==> src/rtl/r200ex_seq.sv <==
// r200ex_seq -- execute-stage sequencer for the r200 integer execute unit.
//
// Holds one instruction in a stage register and drives the external
// combinational execute unit from it. Decode hands instructions in with
// in_valid/in_ready; results go to writeback with out_valid/out_ready.
// A taken branch or jump raises a one-cycle fetch redirect when it retires.
// After that, incoming wrong-path instructions are accepted and discarded
// for SQUASH_CYC cycles.
//
// Ports:
//   clk, rst             clock, asynchronous active-high reset
//   flush                synchronous flush, overrides everything else
//   in_*                 instruction from decode (valid/ready handshake)
//   ex_* (out)           stage-register contents to the execute unit
//   ex_alu_res, ex_pc_jumptarg, ex_willbr (in)   execute-unit results
//   out_valid/out_ready, out_res, out_rd, out_we   writeback handshake
//   redirect_valid, redirect_pc                    fetch redirect
//   perf_retired, perf_redirects                   performance counters
//
// Optional feature: define R200EX_SEQ_PERF_EN to build the two 32-bit
// performance counters. When it is undefined, both ports read 0.
module r200ex_seq #(
  parameter int SQUASH_CYC = 2,
  parameter int TAG_W      = 5
) (
  input  logic             clk,
  input  logic             rst,
  input  logic             flush,
  input  logic             in_valid,
  output logic             in_ready,
  input  logic [31:0]      in_op1,
  input  logic [31:0]      in_op2,
  input  logic             in_alu_cont,
  input  logic [2:0]       in_func3,
  input  logic             in_is_branch,
  input  logic             in_is_jump,
  input  logic [31:0]      in_jump_imm,
  input  logic [31:0]      in_jump_addimm,
  input  logic [TAG_W-1:0] in_rd,
  output logic [31:0]      ex_op1,
  output logic [31:0]      ex_op2,
  output logic [31:0]      ex_jump_imm,
  output logic [31:0]      ex_jump_addimm,
  output logic             ex_alu_cont,
  output logic [2:0]       ex_func3,
  input  logic [31:0]      ex_alu_res,
  input  logic [31:0]      ex_pc_jumptarg,
  input  logic             ex_willbr,
  output logic             out_valid,
  input  logic             out_ready,
  output logic [31:0]      out_res,
  output logic [TAG_W-1:0] out_rd,
  output logic             out_we,
  output logic             redirect_valid,
  output logic [31:0]      redirect_pc,
  output logic [31:0]      perf_retired,
  output logic [31:0]      perf_redirects
);

  localparam logic [1:0] S_EMPTY  = 2'd0;
  localparam logic [1:0] S_FULL   = 2'd1;
  localparam logic [1:0] S_SQUASH = 2'd2;
  localparam logic [3:0] SQ_LOAD  = 4'(SQUASH_CYC);

  typedef struct packed {
    logic [31:0]      op1;
    logic [31:0]      op2;
    logic [31:0]      jump_imm;
    logic [31:0]      jump_addimm;
    logic             alu_cont;
    logic [2:0]       func3;
    logic             is_branch;
    logic             is_jump;
    logic [TAG_W-1:0] rd;
  } stage_t;

  logic [1:0] state;
  logic [3:0] sq_cnt;
  stage_t     stg;

  logic full, taken, retire, accept, load;

  assign full   = (state == S_FULL);
  assign taken  = full & (stg.is_jump | (stg.is_branch & ex_willbr));
  assign retire = full & out_ready;

  // A taken instruction blocks new input while it leaves, because whatever
  // decode offers in that cycle is already wrong-path.
  always_comb begin
    in_ready = 1'b0;
    if (!flush) begin
      case (state)
        S_EMPTY:  in_ready = 1'b1;
        S_FULL:   in_ready = out_ready & ~taken;
        S_SQUASH: in_ready = 1'b1;
        default:  in_ready = 1'b0;
      endcase
    end
  end

  assign accept = in_valid & in_ready;
  // Handshakes that complete during SQUASH are consumed but never captured.
  assign load   = accept & (state != S_SQUASH);

  assign out_valid      = full & ~flush;
  assign redirect_valid = retire & taken & ~flush;
  // Result-side data is forced to zero outside FULL, so these outputs are
  // quiet when idle and during reset.
  assign out_res        = full ? ex_alu_res : 32'd0;
  assign redirect_pc    = full ? ex_pc_jumptarg : 32'd0;
  assign out_rd         = full ? stg.rd : '0;
  assign out_we         = full & ~stg.is_branch;

  assign ex_op1         = stg.op1;
  assign ex_op2         = stg.op2;
  assign ex_jump_imm    = stg.jump_imm;
  assign ex_jump_addimm = stg.jump_addimm;
  assign ex_alu_cont    = stg.alu_cont;
  assign ex_func3       = stg.func3;

  always_ff @(posedge clk or posedge rst) begin
    if (rst) begin
      stg <= '0;
    end else if (load) begin
      stg.op1         <= in_op1;
      stg.op2         <= in_op2;
      stg.jump_imm    <= in_jump_imm;
      stg.jump_addimm <= in_jump_addimm;
      stg.alu_cont    <= in_alu_cont;
      stg.func3       <= in_func3;
      stg.is_branch   <= in_is_branch;
      stg.is_jump     <= in_is_jump;
      stg.rd          <= in_rd;
    end
  end

  always_ff @(posedge clk or posedge rst) begin
    if (rst) begin
      state  <= S_EMPTY;
      sq_cnt <= 4'd0;
    end else if (flush) begin
      state  <= S_EMPTY;
      sq_cnt <= 4'd0;
    end else begin
      case (state)
        S_EMPTY: if (accept) state <= S_FULL;
        S_FULL: begin
          if (retire) begin
            if (taken) begin
              // With SQUASH_CYC = 0, no wrong-path capture is possible,
              // because in_ready was low in the redirect cycle.
              state  <= (SQ_LOAD == 4'd0) ? S_EMPTY : S_SQUASH;
              sq_cnt <= SQ_LOAD;
            end else begin
              state <= accept ? S_FULL : S_EMPTY;
            end
          end
        end
        S_SQUASH: begin
          if (sq_cnt <= 4'd1) begin
            state  <= S_EMPTY;
            sq_cnt <= 4'd0;
          end else begin
            sq_cnt <= sq_cnt - 4'd1;
          end
        end
        default: state <= S_EMPTY;
      endcase
    end
  end

`ifdef R200EX_SEQ_PERF_EN
  // These counters see every retire and redirect. A flush never clears
  // them; only reset does.
  always_ff @(posedge clk or posedge rst) begin
    if (rst) begin
      perf_retired   <= 32'd0;
      perf_redirects <= 32'd0;
    end else begin
      if (retire && !flush) perf_retired   <= perf_retired + 32'd1;
      if (redirect_valid)   perf_redirects <= perf_redirects + 32'd1;
    end
  end
`else
  assign perf_retired   = 32'd0;
  assign perf_redirects = 32'd0;
`endif

endmodule

==> config.mk <==
export PLATFORM = ihp-sg13g2
export DESIGN_NAME = r200ex_seq
export DESIGN_NICKNAME = d
export VERILOG_FILES = /design/src/rtl/r200ex_seq.sv
export SDC_FILE = /design/constraint.sdc
export NUM_CORES = 1
export LEC_CHECK = 0
export BUFFER_PORTS_ARGS = -buffer_cell sg13g2_buf_2
export CELL_PAD_IN_SITES_DETAIL_PLACEMENT = 1
export CELL_PAD_IN_SITES_GLOBAL_PLACEMENT = 2
export CORE_MARGIN = 17
export CORE_UTILIZATION = 28
export CTS_BUF_LIST = sg13g2_buf_2
export DETAILED_ROUTE_END_ITERATION = 10
export PLACE_DENSITY_LB_ADDON = 0.1
export SLEW_MARGIN = 20
export SYNTH_ARGS = -nofsm -noshare
export SYNTH_HDL_FRONTEND = slang
export SYNTH_SLANG_ARGS = --single-unit
==> constraint.sdc <==
create_clock -name clk -period 3.5 [get_ports clk]
set_input_delay 0.175 -clock clk [delete_from_list [all_inputs] [get_ports clk]]
set_output_delay 0.175 -clock clk [all_outputs]
set_load 0.02 [all_outputs]
# Word level (Yosys, flattened, before mapping)
# Cells that the tools add are included.
dict set report word_totals {
  regBits 145
  out_inout_bits 269
}
dict set report classes {
  n_addsub 1
  magnitude_cmp 1
  eq_ne 7
  mux 17
  bitwise_logic 14
  n_reduce_logical 5
}
# operator n
set op_table {}
lappend op_table {{2-to-1 mux 32 bit} 2}
lappend op_table {{2-to-1 mux 4 bit} 4}
lappend op_table {{bitwise AND 1 bit} 10}
lappend op_table {{2-to-1 mux 2 bit} 5}
lappend op_table {{case mux 4 bit (2 select lines)} 1}
lappend op_table {{!= test 3 x 2 -> 1 bit (second input constant)} 2}
lappend op_table {{!= test 3 bit (second input constant)} 2}
lappend op_table {{case mux 2 bit (3 select lines)} 1}
lappend op_table {{AND reduction 3 bit} 2}
lappend op_table {{2-to-1 mux 5 bit} 1}
lappend op_table {{<= comparator 4 x 1 -> 1 bit (second input constant)} 1}
lappend op_table {{subtractor 4 x 1 -> 4 bit (second input constant)} 1}
lappend op_table {{NOT 1 bit} 3}
lappend op_table {{nonzero test 3 bit} 1}
lappend op_table {{== test 2 x 1 -> 1 bit (second input constant)} 1}
lappend op_table {{== test 2 bit (second input constant)} 1}
lappend op_table {{zero test 2 bit} 1}
lappend op_table {{2-to-1 mux 1 bit} 2}
lappend op_table {{!= test 2 bit (second input constant)} 1}
lappend op_table {{case mux 1 bit (2 select lines)} 1}
lappend op_table {{OR reduction 2 bit} 1}
lappend op_table {{bitwise OR 1 bit} 1}

# Depth between registers and ports, before layout
# Gate-level depths: netlist (run 1).
dict set report depth {
  ltp_word 13
  mapped_depth 8
  depth_no_buf 4
}

# Worst setup path before layout (run 1)
# Ideal clock, no wire load.
dict set report synth_path {
  path_kind {input -> register}
  startpoint {in ex_willbr}
  endpoint {reg stg, in the netlist ex_alu_cont}
  arrival_time_ps 991
  t_required_ps 3377
  path_slack_ps 2386
  path_stages 8
  path_cell_list {a21o_1 > buf_4 > o21ai_1 > and2_1 > buf_8 > buf_16 > buf_8 > mux2_2}
}
dict set report synth_via {
  elab_chain_len 9
}
# element line
set synth_rtl {}
lappend synth_rtl {{start, declared} 48} ;# input logic ex_willbr,
lappend synth_rtl {{bitwise AND 1 bit} 84} ;# assign taken = full & (stg.is_jump | (stg.is_branch & ex_willbr));
lappend synth_rtl {{bitwise OR 1 bit} 84}
lappend synth_rtl {{bitwise AND 1 bit} 84}
lappend synth_rtl {{NOT 1 bit} 94} ;# S_FULL: in_ready = out_ready & ~taken;
lappend synth_rtl {{bitwise AND 1 bit} 94}
lappend synth_rtl {{case mux 1 bit (2 select lines)} 92} ;# case (state)
lappend synth_rtl {{2-to-1 mux 1 bit} 91} ;# if (!flush) begin
lappend synth_rtl {{bitwise AND 1 bit} 101} ;# assign accept = in_valid & in_ready;
lappend synth_rtl {{bitwise AND 1 bit} 103} ;# assign load = accept & (state != S_SQUASH);
lappend synth_rtl {{end, declared} 79} ;# stage_t stg;
# Every way passes these cells.
# A chain may end at the register's enable or synchronous reset.

# Worst setup path in the final report (run 1)
dict set report layout_path {
  startpoint {reg state[0]}
  endpoint {out out_res[20]}
}
dict set report layout_via {
  elab_chain_len 2
}
# element line
set layout_rtl {}
lappend layout_rtl {{start, declared} 77} ;# logic [1:0] state;
lappend layout_rtl {{start signal, assigned} 152} ;# state <= (SQ_LOAD == 4'd0) ? S_EMPTY : S_SQUASH;
lappend layout_rtl {{start signal, assigned} 155} ;# state <= accept ? S_FULL : S_EMPTY;
lappend layout_rtl {{== test 2 x 1 -> 1 bit} 83} ;# assign full = (state == S_FULL);
lappend layout_rtl {{2-to-1 mux 32 bit} 109} ;# assign out_res = full ? ex_alu_res : 32'd0;
lappend layout_rtl {{end, declared} 51} ;# output logic [31:0] out_res,
# Every way passes these cells.

==> flow_summary_export.csv, run 1 <==
group,metric,value,unit
timing,worst_pin_slew,0.2770,ns
layout,layout_common_cells,"buf_2, dfrbpq_1, dlygate4sd3_1",
yosys,syn_avg_cell_area,20.68,sq um
timing,max_clock_freq,460.8,MHz
hold_path,hold_class,"input port to flip-flop",
place,dp_cells,928,
clocking,clk_path_buf_depth,3,
yosys,synth_cells,617,
route,wire_per_inst,34.84,um
critical_path,worst_setup_path_end_kind,"output port",
floorplan,start_util,28.79,%
grt,gr-total-overflow,0,
clocking,cts_tree,"done",
floorplan,die_h,247.5,um
clocking,cts_resized,0,
timing,post-route-min-period,2.170,ns
yosys,ys_types,24,
floorplan,io_pins,478,
critical_path,rr_worst_depth,7,
power,leakagePower,1679,nW
timing,fin_ws,1.330,ns
place,io_buffers,413,
power,peakVddDrop,2.753,mV
place,gp_congestion,0.5984,
layout,nFillCells,3002,
layout,stdcell_count,1137,
grt,antenna_found_initial,0,
grt,grt_pass1_wl,56020,um
critical_path,critical_path.max_stage_delay,0.30,ns
hold_path,hold_depth,3,
clocking,cts_setup_buffers,0,
yosys,synth_warnings,1,
route,wl,39610,um
timing,rsz0062_at_grt,"no",
clocking,numCtsBuffers,49,
grt,grt_pass1_vias,6454,
floorplan,core.rowCount,55,
grt,grt_max_degree,17,
flow_run,cap_viol_max_count,0,
yosys,yosysSeqAreaShare,55.68,%
timing,finalMaxSlewViolations,0,
route,drt-initial-drc-count,169,
critical_path,arrival,2.00,ns
clocking,htree_levels,5,
layout,nets,1333,
critical_path,crit_chain,"nor2b_1 > buf_1 > buf_1 > buf_1 > buf_1 > and2_1 > buf_2",
place,pre_cts_ws,1.657,ns
layout,diodes,0,
layout,area.growth.synth_to_final,43.65,%
clocking,clk_latency,0.45,ns
route,ant_nets,0,
route,drc,0,
yosys,ys_ff_latch,145,
timing,hold_viol,0,
route,vias,5532,
clocking,root_buffer,"buf_2",
layout,drive_gt1_share,49.43,%
clocking,cts.sinks,145,
clocking,cts_hold_buf,145,
floorplan,die_area,0.06123,sq mm
power,p_total,4.595,mW
timing,period_share,62.01,%
outcome,outcome,"finished, violations left",
place,hpwl,32110,um
layout,mostFrequentLayoutCell,"buf_2",
critical_path,r2r_slack,1.76,ns
route,avgViaCountPerCell,4.865,
critical_path,critical_path.startpoint_type,"flip-flop",
timing,finalClockSkew,0.01895,ns
clocking,cts.clk_slew.worst_paths,0.06,ns
floorplan,core,0.04431,sq mm
critical_path,critical_path_class,"flip-flop to output port",
floorplan,die_w,247.5,um
yosys,syn-cell-area,0.01276,sq mm
critical_path,cpMostUsedCell,"buf_1",
timing,drv_fanout,1,
timing,setup_tns,0,ns
outcome,violations,"fanout limit",
route,dr.pass1.iters,4,
grt,track_usage,8.291,%
timing,setup_viol,0,
critical_path,slowest_stage,"nor2b_1",
critical_path,crit_required,3.32,ns
critical_path,crit_fanout,8,
timing,maxSlewHeadroom,88.95,%
floorplan,taps,0,
power,power-per-cell-area,250.8,mW/mm^2
sequential cells by signal, summed over array words and instances, names as in the netlist:
name,count
sq_cnt,4
ex_func3,3
ex_jump_imm,32
ex_op1,32
ex_op2,32
ex_jump_addimm,32
stg,7
state,2
ex_alu_cont,1
metrics by stage:
stage | utilization [%] | hold slack (ns) | instance area [sq um]
after floorplan | - | 0.2691 | 13210
after global placement | 34.83 | 0.2851 | 15430
after detailed placement | 34.83 | 0.2889 | 15430
after CTS | 41.36 | 0.04153 | 18330
after global routing | 41.36 | 0.04046 | 18330
final | 41.36 | 0.06906 | 18330
where the power goes:
group	internal (mW)	switching, mW	total (mW)
clock	0.289	0.429	0.719
sequential	2.63	0.124	2.75
combinational	0.591	0.532	1.12
total	3.51	1.08	4.60
per-layer routing:
layer,global-route usage (%),up-vias,routed length [um]
Metal3,14.19,26,18850
Metal5,0,-,0
Metal2,19.43,2600,20630
Metal1,-,2906,-
Metal4,0.04245,0,130
cell usage after synthesis:
cell type | count | share of area [%]
buf_1 | 202 | 11
dfrbpq_1 | 145 | 56
mux2_2 | 100 | 16
and2_1 | 71 | 5.0
mux2_1 | 38 | 5.4
buf_8 | 15 | 2.8
nor2b_1 | 6 | 0.43
o21ai_1 | 6 | 0.43
nor2_1 | 4 | 0.23
nor3_1 | 4 | 0.28
a21o_1 | 3 | 0.30
nand2b_1 | 3 | 0.21
a21oi_1 | 2 | 0.14
a22oi_1 | 2 | 0.17
buf_16 | 2 | 0.71
buf_2 | 2 | 0.14
inv_1 | 2 | 0.085
nand2_1 | 2 | 0.11
nand3_1 | 2 | 0.14
or3_1 | 2 | 0.20
and3_1 | 1 | 0.10
buf_4 | 1 | 0.11
nand3b_1 | 1 | 0.10
tielo | 1 | 0.057
worst paths after layout:
path	start	end
hold reg to reg	sq_cnt[3]	sq_cnt[3]
setup / recovery	state[0]	out_res[20]
max in group asynchronous	rst	ex_op1[17]
setup reg to reg	stg[6]	ex_jump_imm[22]
hold / removal	flush	sq_cnt[1]
min in group asynchronous	rst	sq_cnt[0]
area by class of cell:
cell class | count | area, sq um | area share, %
clock buffer | 49 | 444.5 | 2.426
clock inverter | 15 | 81.65 | 0.4455
inverter | 2 | 10.89 | 0.05941
tie | 64 | 464.5 | 2.535
timing repair buffer | 615 | 6528 | 35.62
sequential | 145 | 7103 | 38.76
multi-input combinational | 247 | 3692 | 20.15
logic make-up after synthesis:
family,count (synthesis),share of synthesized area [%]
other,1,0.05689
flip-flops,145,55.68
multiplexers,138,21.05
AO/OA/AOI/OAI,13,1.038
AND/OR/NAND/NOR,96,6.855
buffers and inverters,224,15.32
worst max-delay path, delay by kind of cell, from the launching register on:
kind                   cells  cell delay, ns
buffers and inverters      5            0.86
flip-flops                 1            0.27
AND/OR/NAND/NOR            2            0.44
Note: power is estimated with default switching activity, not from simulation.
==> run 2: changes to the inputs <==
==> constraint.sdc (replaced) <==
create_clock -name clk -period 2.2 [get_ports clk]
set_input_delay 0.11 -clock clk [delete_from_list [all_inputs] [get_ports clk]]
set_output_delay 0.11 -clock clk [all_outputs]
set_load 0.02 [all_outputs]
==> flow_summary_export.csv, run 2 (synthesized netlist as in run 1, its figures left out) <==
group,metric,value,unit
outcome,outcome,"finished, violations left",
outcome,violations,"fanout limit",
timing,period_share,84.05,%
route,wl,39470,um
grt,gr-total-overflow,0,
critical_path,crit_chain,"nor2b_1 > buf_1 > buf_1 > buf_1 > and2_1 > buf_2",
layout,area.growth.synth_to_final,44.59,%
critical_path,crit_fanout,8,
clocking,cts_setup_buffers,0,
timing,hold_viol,0,
route,dr.pass1.iters,4,
layout,nets,1343,
floorplan,die_area,0.06123,sq mm
critical_path,critical_path_class,"flip-flop to output port",
clocking,cts_hold_buf,148,
power,leakagePower,1674,nW
floorplan,taps,0,
layout,nFillCells,2999,
floorplan,start_util,28.79,%
clocking,clk_latency,0.43,ns
timing,drv_fanout,1,
timing,setup_viol,0,
layout,drive_gt1_share,49.26,%
timing,fin_ws,0.3510,ns
place,gp_congestion,0.6009,
grt,grt_pass1_wl,55470,um
hold_path,hold_class,"input port to flip-flop",
grt,track_usage,8.229,%
critical_path,crit_required,2.09,ns
layout,final_area,0.01845,sq mm
clocking,cts_resized,0,
clocking,cts.sinks,145,
timing,setup_tns,0,ns
route,drt-initial-drc-count,158,
clocking,clk_path_buf_depth,3,
place,hpwl,31860,um
clocking,cts.clk_slew.worst_paths,0.06,ns
grt,grt_pass1_vias,6463,
layout,mostFrequentLayoutCell,"buf_2",
layout,layout_common_cells,"buf_2, dlygate4sd3_1, dfrbpq_1",
clocking,htree_levels,5,
timing,finalMaxSlewViolations,0,
critical_path,worst_setup_path_end_kind,"output port",
route,vias,5636,
power,power-per-cell-area,396.7,mW/mm^2
timing,rsz0062_at_grt,"no",
grt,antenna_found_initial,0,
timing,post-route-min-period,1.849,ns
place,io_buffers,413,
timing,maxSlewHeadroom,88.73,%
route,avgViaCountPerCell,4.914,
place,dp_cells,935,
floorplan,die_h,247.5,um
timing,finalClockSkew,0.01731,ns
power,peakVddDrop,3.649,mV
layout,multi_input_area,0.003692,sq mm
critical_path,r2r_slack,0.60,ns
timing,hold_ws,0.1276,ns
floorplan,io_pins,478,
critical_path,critical_path.startpoint_type,"flip-flop",
timing,worst_pin_slew,0.2826,ns
layout,final_util,41.63,%
layout,diodes,0,
critical_path,arrival,1.74,ns
clocking,root_buffer,"buf_2",
power,p_total,7.318,mW
clocking,numCtsBuffers,49,
floorplan,core,0.04431,sq mm
timing,max_clock_freq,540.8,MHz
place,placedInstanceArea,0.01550,sq mm
critical_path,critical_path.max_stage_delay,0.30,ns
route,drc,0,
route,wire_per_inst,34.41,um
critical_path,cpMostUsedCell,"buf_1",
critical_path,slowest_stage,"nor2b_1",
clocking,cts_tree,"done",
floorplan,core.rowCount,55,
floorplan,die_w,247.5,um
layout,seq_area,0.007103,sq mm
grt,grt_max_degree,17,
place,pre_cts_ws,0.5785,ns
flow_run,cap_viol_max_count,0,
route,ant_nets,0,
layout,stdcell_count,1147,
==> run 2: cell types whose count changed in the layout (fill, tap and decap cells not counted) <==
cell,previous run,this run
buf_1,57,62
buf_8,0,1
buf_2,462,463
inv_1,17,16
dlygate4sd3_1,145,148
inv_2,0,1
==> run 2: area by class of cell <==
type | instances | share of cell area (%)
inverters | 2 | 0.06886
flip-flops and latches | 145 | 38.51
clock inverters | 15 | 0.4427
repair buffers | 625 | 36.03
tie cells | 64 | 2.518
clock buffers | 49 | 2.410
multi-input cells | 247 | 20.02
==> run 2: worst paths after layout <==
check                      startpoint         endpoint  cells after the start
hold reg to reg             sq_cnt[3]        sq_cnt[3]                      2
min in group asynchronous         rst       ex_op2[12]                      3
setup reg to reg               stg[6]       ex_op2[29]                      6
max in group asynchronous         rst       ex_op1[17]                      6
hold / removal              ex_willbr        sq_cnt[3]                      4
setup / recovery             state[0]  redirect_pc[31]                      6
==> run 2: power by group <==
group | total (mW) | internal [mW] | switching, mW
clock network | 1.13 | 0.459 | 0.671
registers | 4.38 | 4.18 | 0.195
logic | 1.81 | 0.948 | 0.859
==> run 2: metal layers <==
layer	up-vias	GRT usage [%]	part of all wire, %	wire length [um]
Metal1	2925	-	-	-
Metal2	2674	20.69	56	22200
Metal3	37	12.92	43	17050
Metal4	0	0.1203	0.57	223
Metal5	-	0	0	0
==> run 2: worst max-delay path, delay by kind of cell (launching register included) <==
kind / cells / cell delay (ns)
simple gates: 2 / 0.43
buf+inv: 4 / 0.63
flops: 1 / 0.27
==> run 3: changes to the inputs <==
==> constraint.sdc (replaced) <==
create_clock -name clk -period 1.9 [get_ports clk]
set_input_delay 0.095 -clock clk [delete_from_list [all_inputs] [get_ports clk]]
set_output_delay 0.095 -clock clk [all_outputs]
set_load 0.02 [all_outputs]
==> flow_summary_export.csv, run 3 (synthesized netlist as in run 1, its figures left out) <==
group,metric,value,unit
outcome,outcome,"finished, violations left",
outcome,violations,"fanout limit",
critical_path,crit_chain,"nor2b_2 > buf_1 > buf_1 > buf_1 > and2_1 > buf_2",
floorplan,die_h,247.5,um
timing,rsz0062_at_grt,"no",
critical_path,critPathBufInv,4,
critical_path,critical_path_class,"flip-flop to output port",
route,avgViaCountPerCell,4.931,
place,gp_congestion,0.6157,
timing,drv_fanout,1,
floorplan,die_w,247.5,um
timing,setup_viol,0,
clocking,clk_latency,0.43,ns
clocking,root_buffer,"buf_2",
layout,diodes,0,
grt,track_usage,8.280,%
layout,nets,1346,
route,metal4_length,280,um
critical_path,slowest_stage,"dfrbpq_1",
route,dr.pass1.iters,4,
power,leakagePower,1678,nW
floorplan,start_util,28.79,%
hold_path,hold_depth,4,
grt,grt_max_degree,17,
timing,post-route-min-period,1.669,ns
clocking,cts.sinks,145,
critical_path,crit_required,1.80,ns
timing,hold_viol,0,
layout,multi_input_area,0.003696,sq mm
critical_path,rr_worst_depth,6,
layout,seq_area,0.007103,sq mm
route,ant_nets,0,
layout,stdcell_count,1150,
clocking,cts_tree,"done",
critical_path,critical_path.max_stage_delay,0.27,ns
grt,gr-total-overflow,0,
timing,maxSlewHeadroom,89.02,%
clocking,clk_path_buf_depth,3,
timing,finalClockSkew,0.02208,ns
route,highest_layer,"Metal4",
timing,worst_pin_slew,0.2754,ns
place,io_buffers,413,
critical_path,crit_family,"buffers and inverters",
layout,nFillCells,2966,
floorplan,die_area,0.06123,sq mm
critical_path,startpoint,"state[0]",
critical_path,arrival,1.57,ns
power,peakVddDrop,3.837,mV
critical_path,worst-path-stages,6,
clocking,numCtsBuffers,49,
route,wire_per_inst,34.32,um
hold_path,hp-start,"ex_willbr",
critical_path,worst_setup_path_end_kind,"output port",
critical_path,cpMostUsedCell,"buf_1",
clocking,cts_setup_buffers,0,
layout,drive_gt1_share,50.52,%
place,hpwl,31950,um
place,dp_cells,938,
grt,grt_pass1_wl,56170,um
grt,antenna_found_initial,0,
clocking,cts.clk_slew.worst_paths,0.07,ns
route,drc,0,
route,vias,5671,
timing,max_clock_freq,599.0,MHz
timing,setup_tns,0,ns
flow_run,cap_viol_max_count,0,
clocking,htree_levels,5,
critical_path,critical_path.startpoint_type,"flip-flop",
timing,finalMaxSlewViolations,0,
floorplan,core.rowCount,55,
route,wl,39460,um
timing,period_share,87.86,%
floorplan,taps,0,
floorplan,core,0.04431,sq mm
layout,area.growth.synth_to_final,45.23,%
route,wl_metal2,22530,um
layout,layout_common_cells,"buf_2, dlygate4sd3_1, dfrbpq_1",
critical_path,crit-reg2reg-launch,"stg[6]",
floorplan,io_pins,478,
grt,grt_pass1_vias,6588,
power,power-per-cell-area,458.8,mW/mm^2
route,drt-initial-drc-count,212,
hold_path,hold_class,"input port to flip-flop",
layout,mostFrequentLayoutCell,"buf_2",
route,wl_metal3,16650,um
critical_path,crit_fanout,8,
[run 3: area by class of cell]
class / count / area share [%]
timing repair buffer: 628 / 36.29
clock inverter: 15 / 0.4407
clock buffer: 49 / 2.399
sequential: 145 / 38.34
inverter: 2 / 0.06855
tie: 64 / 2.507
multi-input combinational: 247 / 19.95
[run 3: power breakdown]
group          internal (mW)  switching, mW  total [mW]
logic                   1.11          0.989        2.10
clock network          0.532          0.797        1.33
registers               4.84          0.231        5.07
total                   6.48           2.02        8.50
[run 3: routing by layer]
layer   global-route usage, %  vias up
Metal5                      0        -
Metal2                  21.45     2702
Metal3                  12.60       33
Metal4                      0        0
Metal1                      -     2936
[run 3: through the flow]
stage          total power, mW  cell area (sq um)  worst slack (ns)  util [%]  hold slack, ns
3_3_place_gp             7.020              15580            0.4378     35.16          0.2840
5_1_grt                  8.885              18530          0.001487     41.81         0.07621
2_1_floorplan            6.418              13220            0.3346         -          0.1918
3_5_place_dp             7.044              15580            0.3677     35.16          0.2855
6_report                 8.501              18530            0.2306     41.81          0.1208
4_1_cts                  8.564              18520           0.03805     41.80          0.1038
[run 3: tightest hold or removal path: cells and delay by family]
| kind | cells | cell delay, ns |
|---|---|---|
| buf+inv | 1 | 0.06 |
| compound gates | 2 | 0.24 |
| simple gates | 1 | 0.11 |
[run 3: path summary, 6_finish.rpt]
| kind | endpoint | slack, ns |
|---|---|---|
| setup / recovery | redirect_pc[29] | 0.23 |
| hold / removal | sq_cnt[1] | 0.12 |
| setup reg to reg | ex_op2[1] | 0.38 |
| hold reg to reg | sq_cnt[3] | 0.31 |
| max in group asynchronous | ex_op2[1] | 0.92 |
| min in group asynchronous | ex_op2[12] | 0.36 |
[run 3: timing repair]
item	in CTS	in global routing
setup endpoints to repair	0	20
resized for setup	0	3
hold endpoints to repair	144	0
hold buffers	148	0
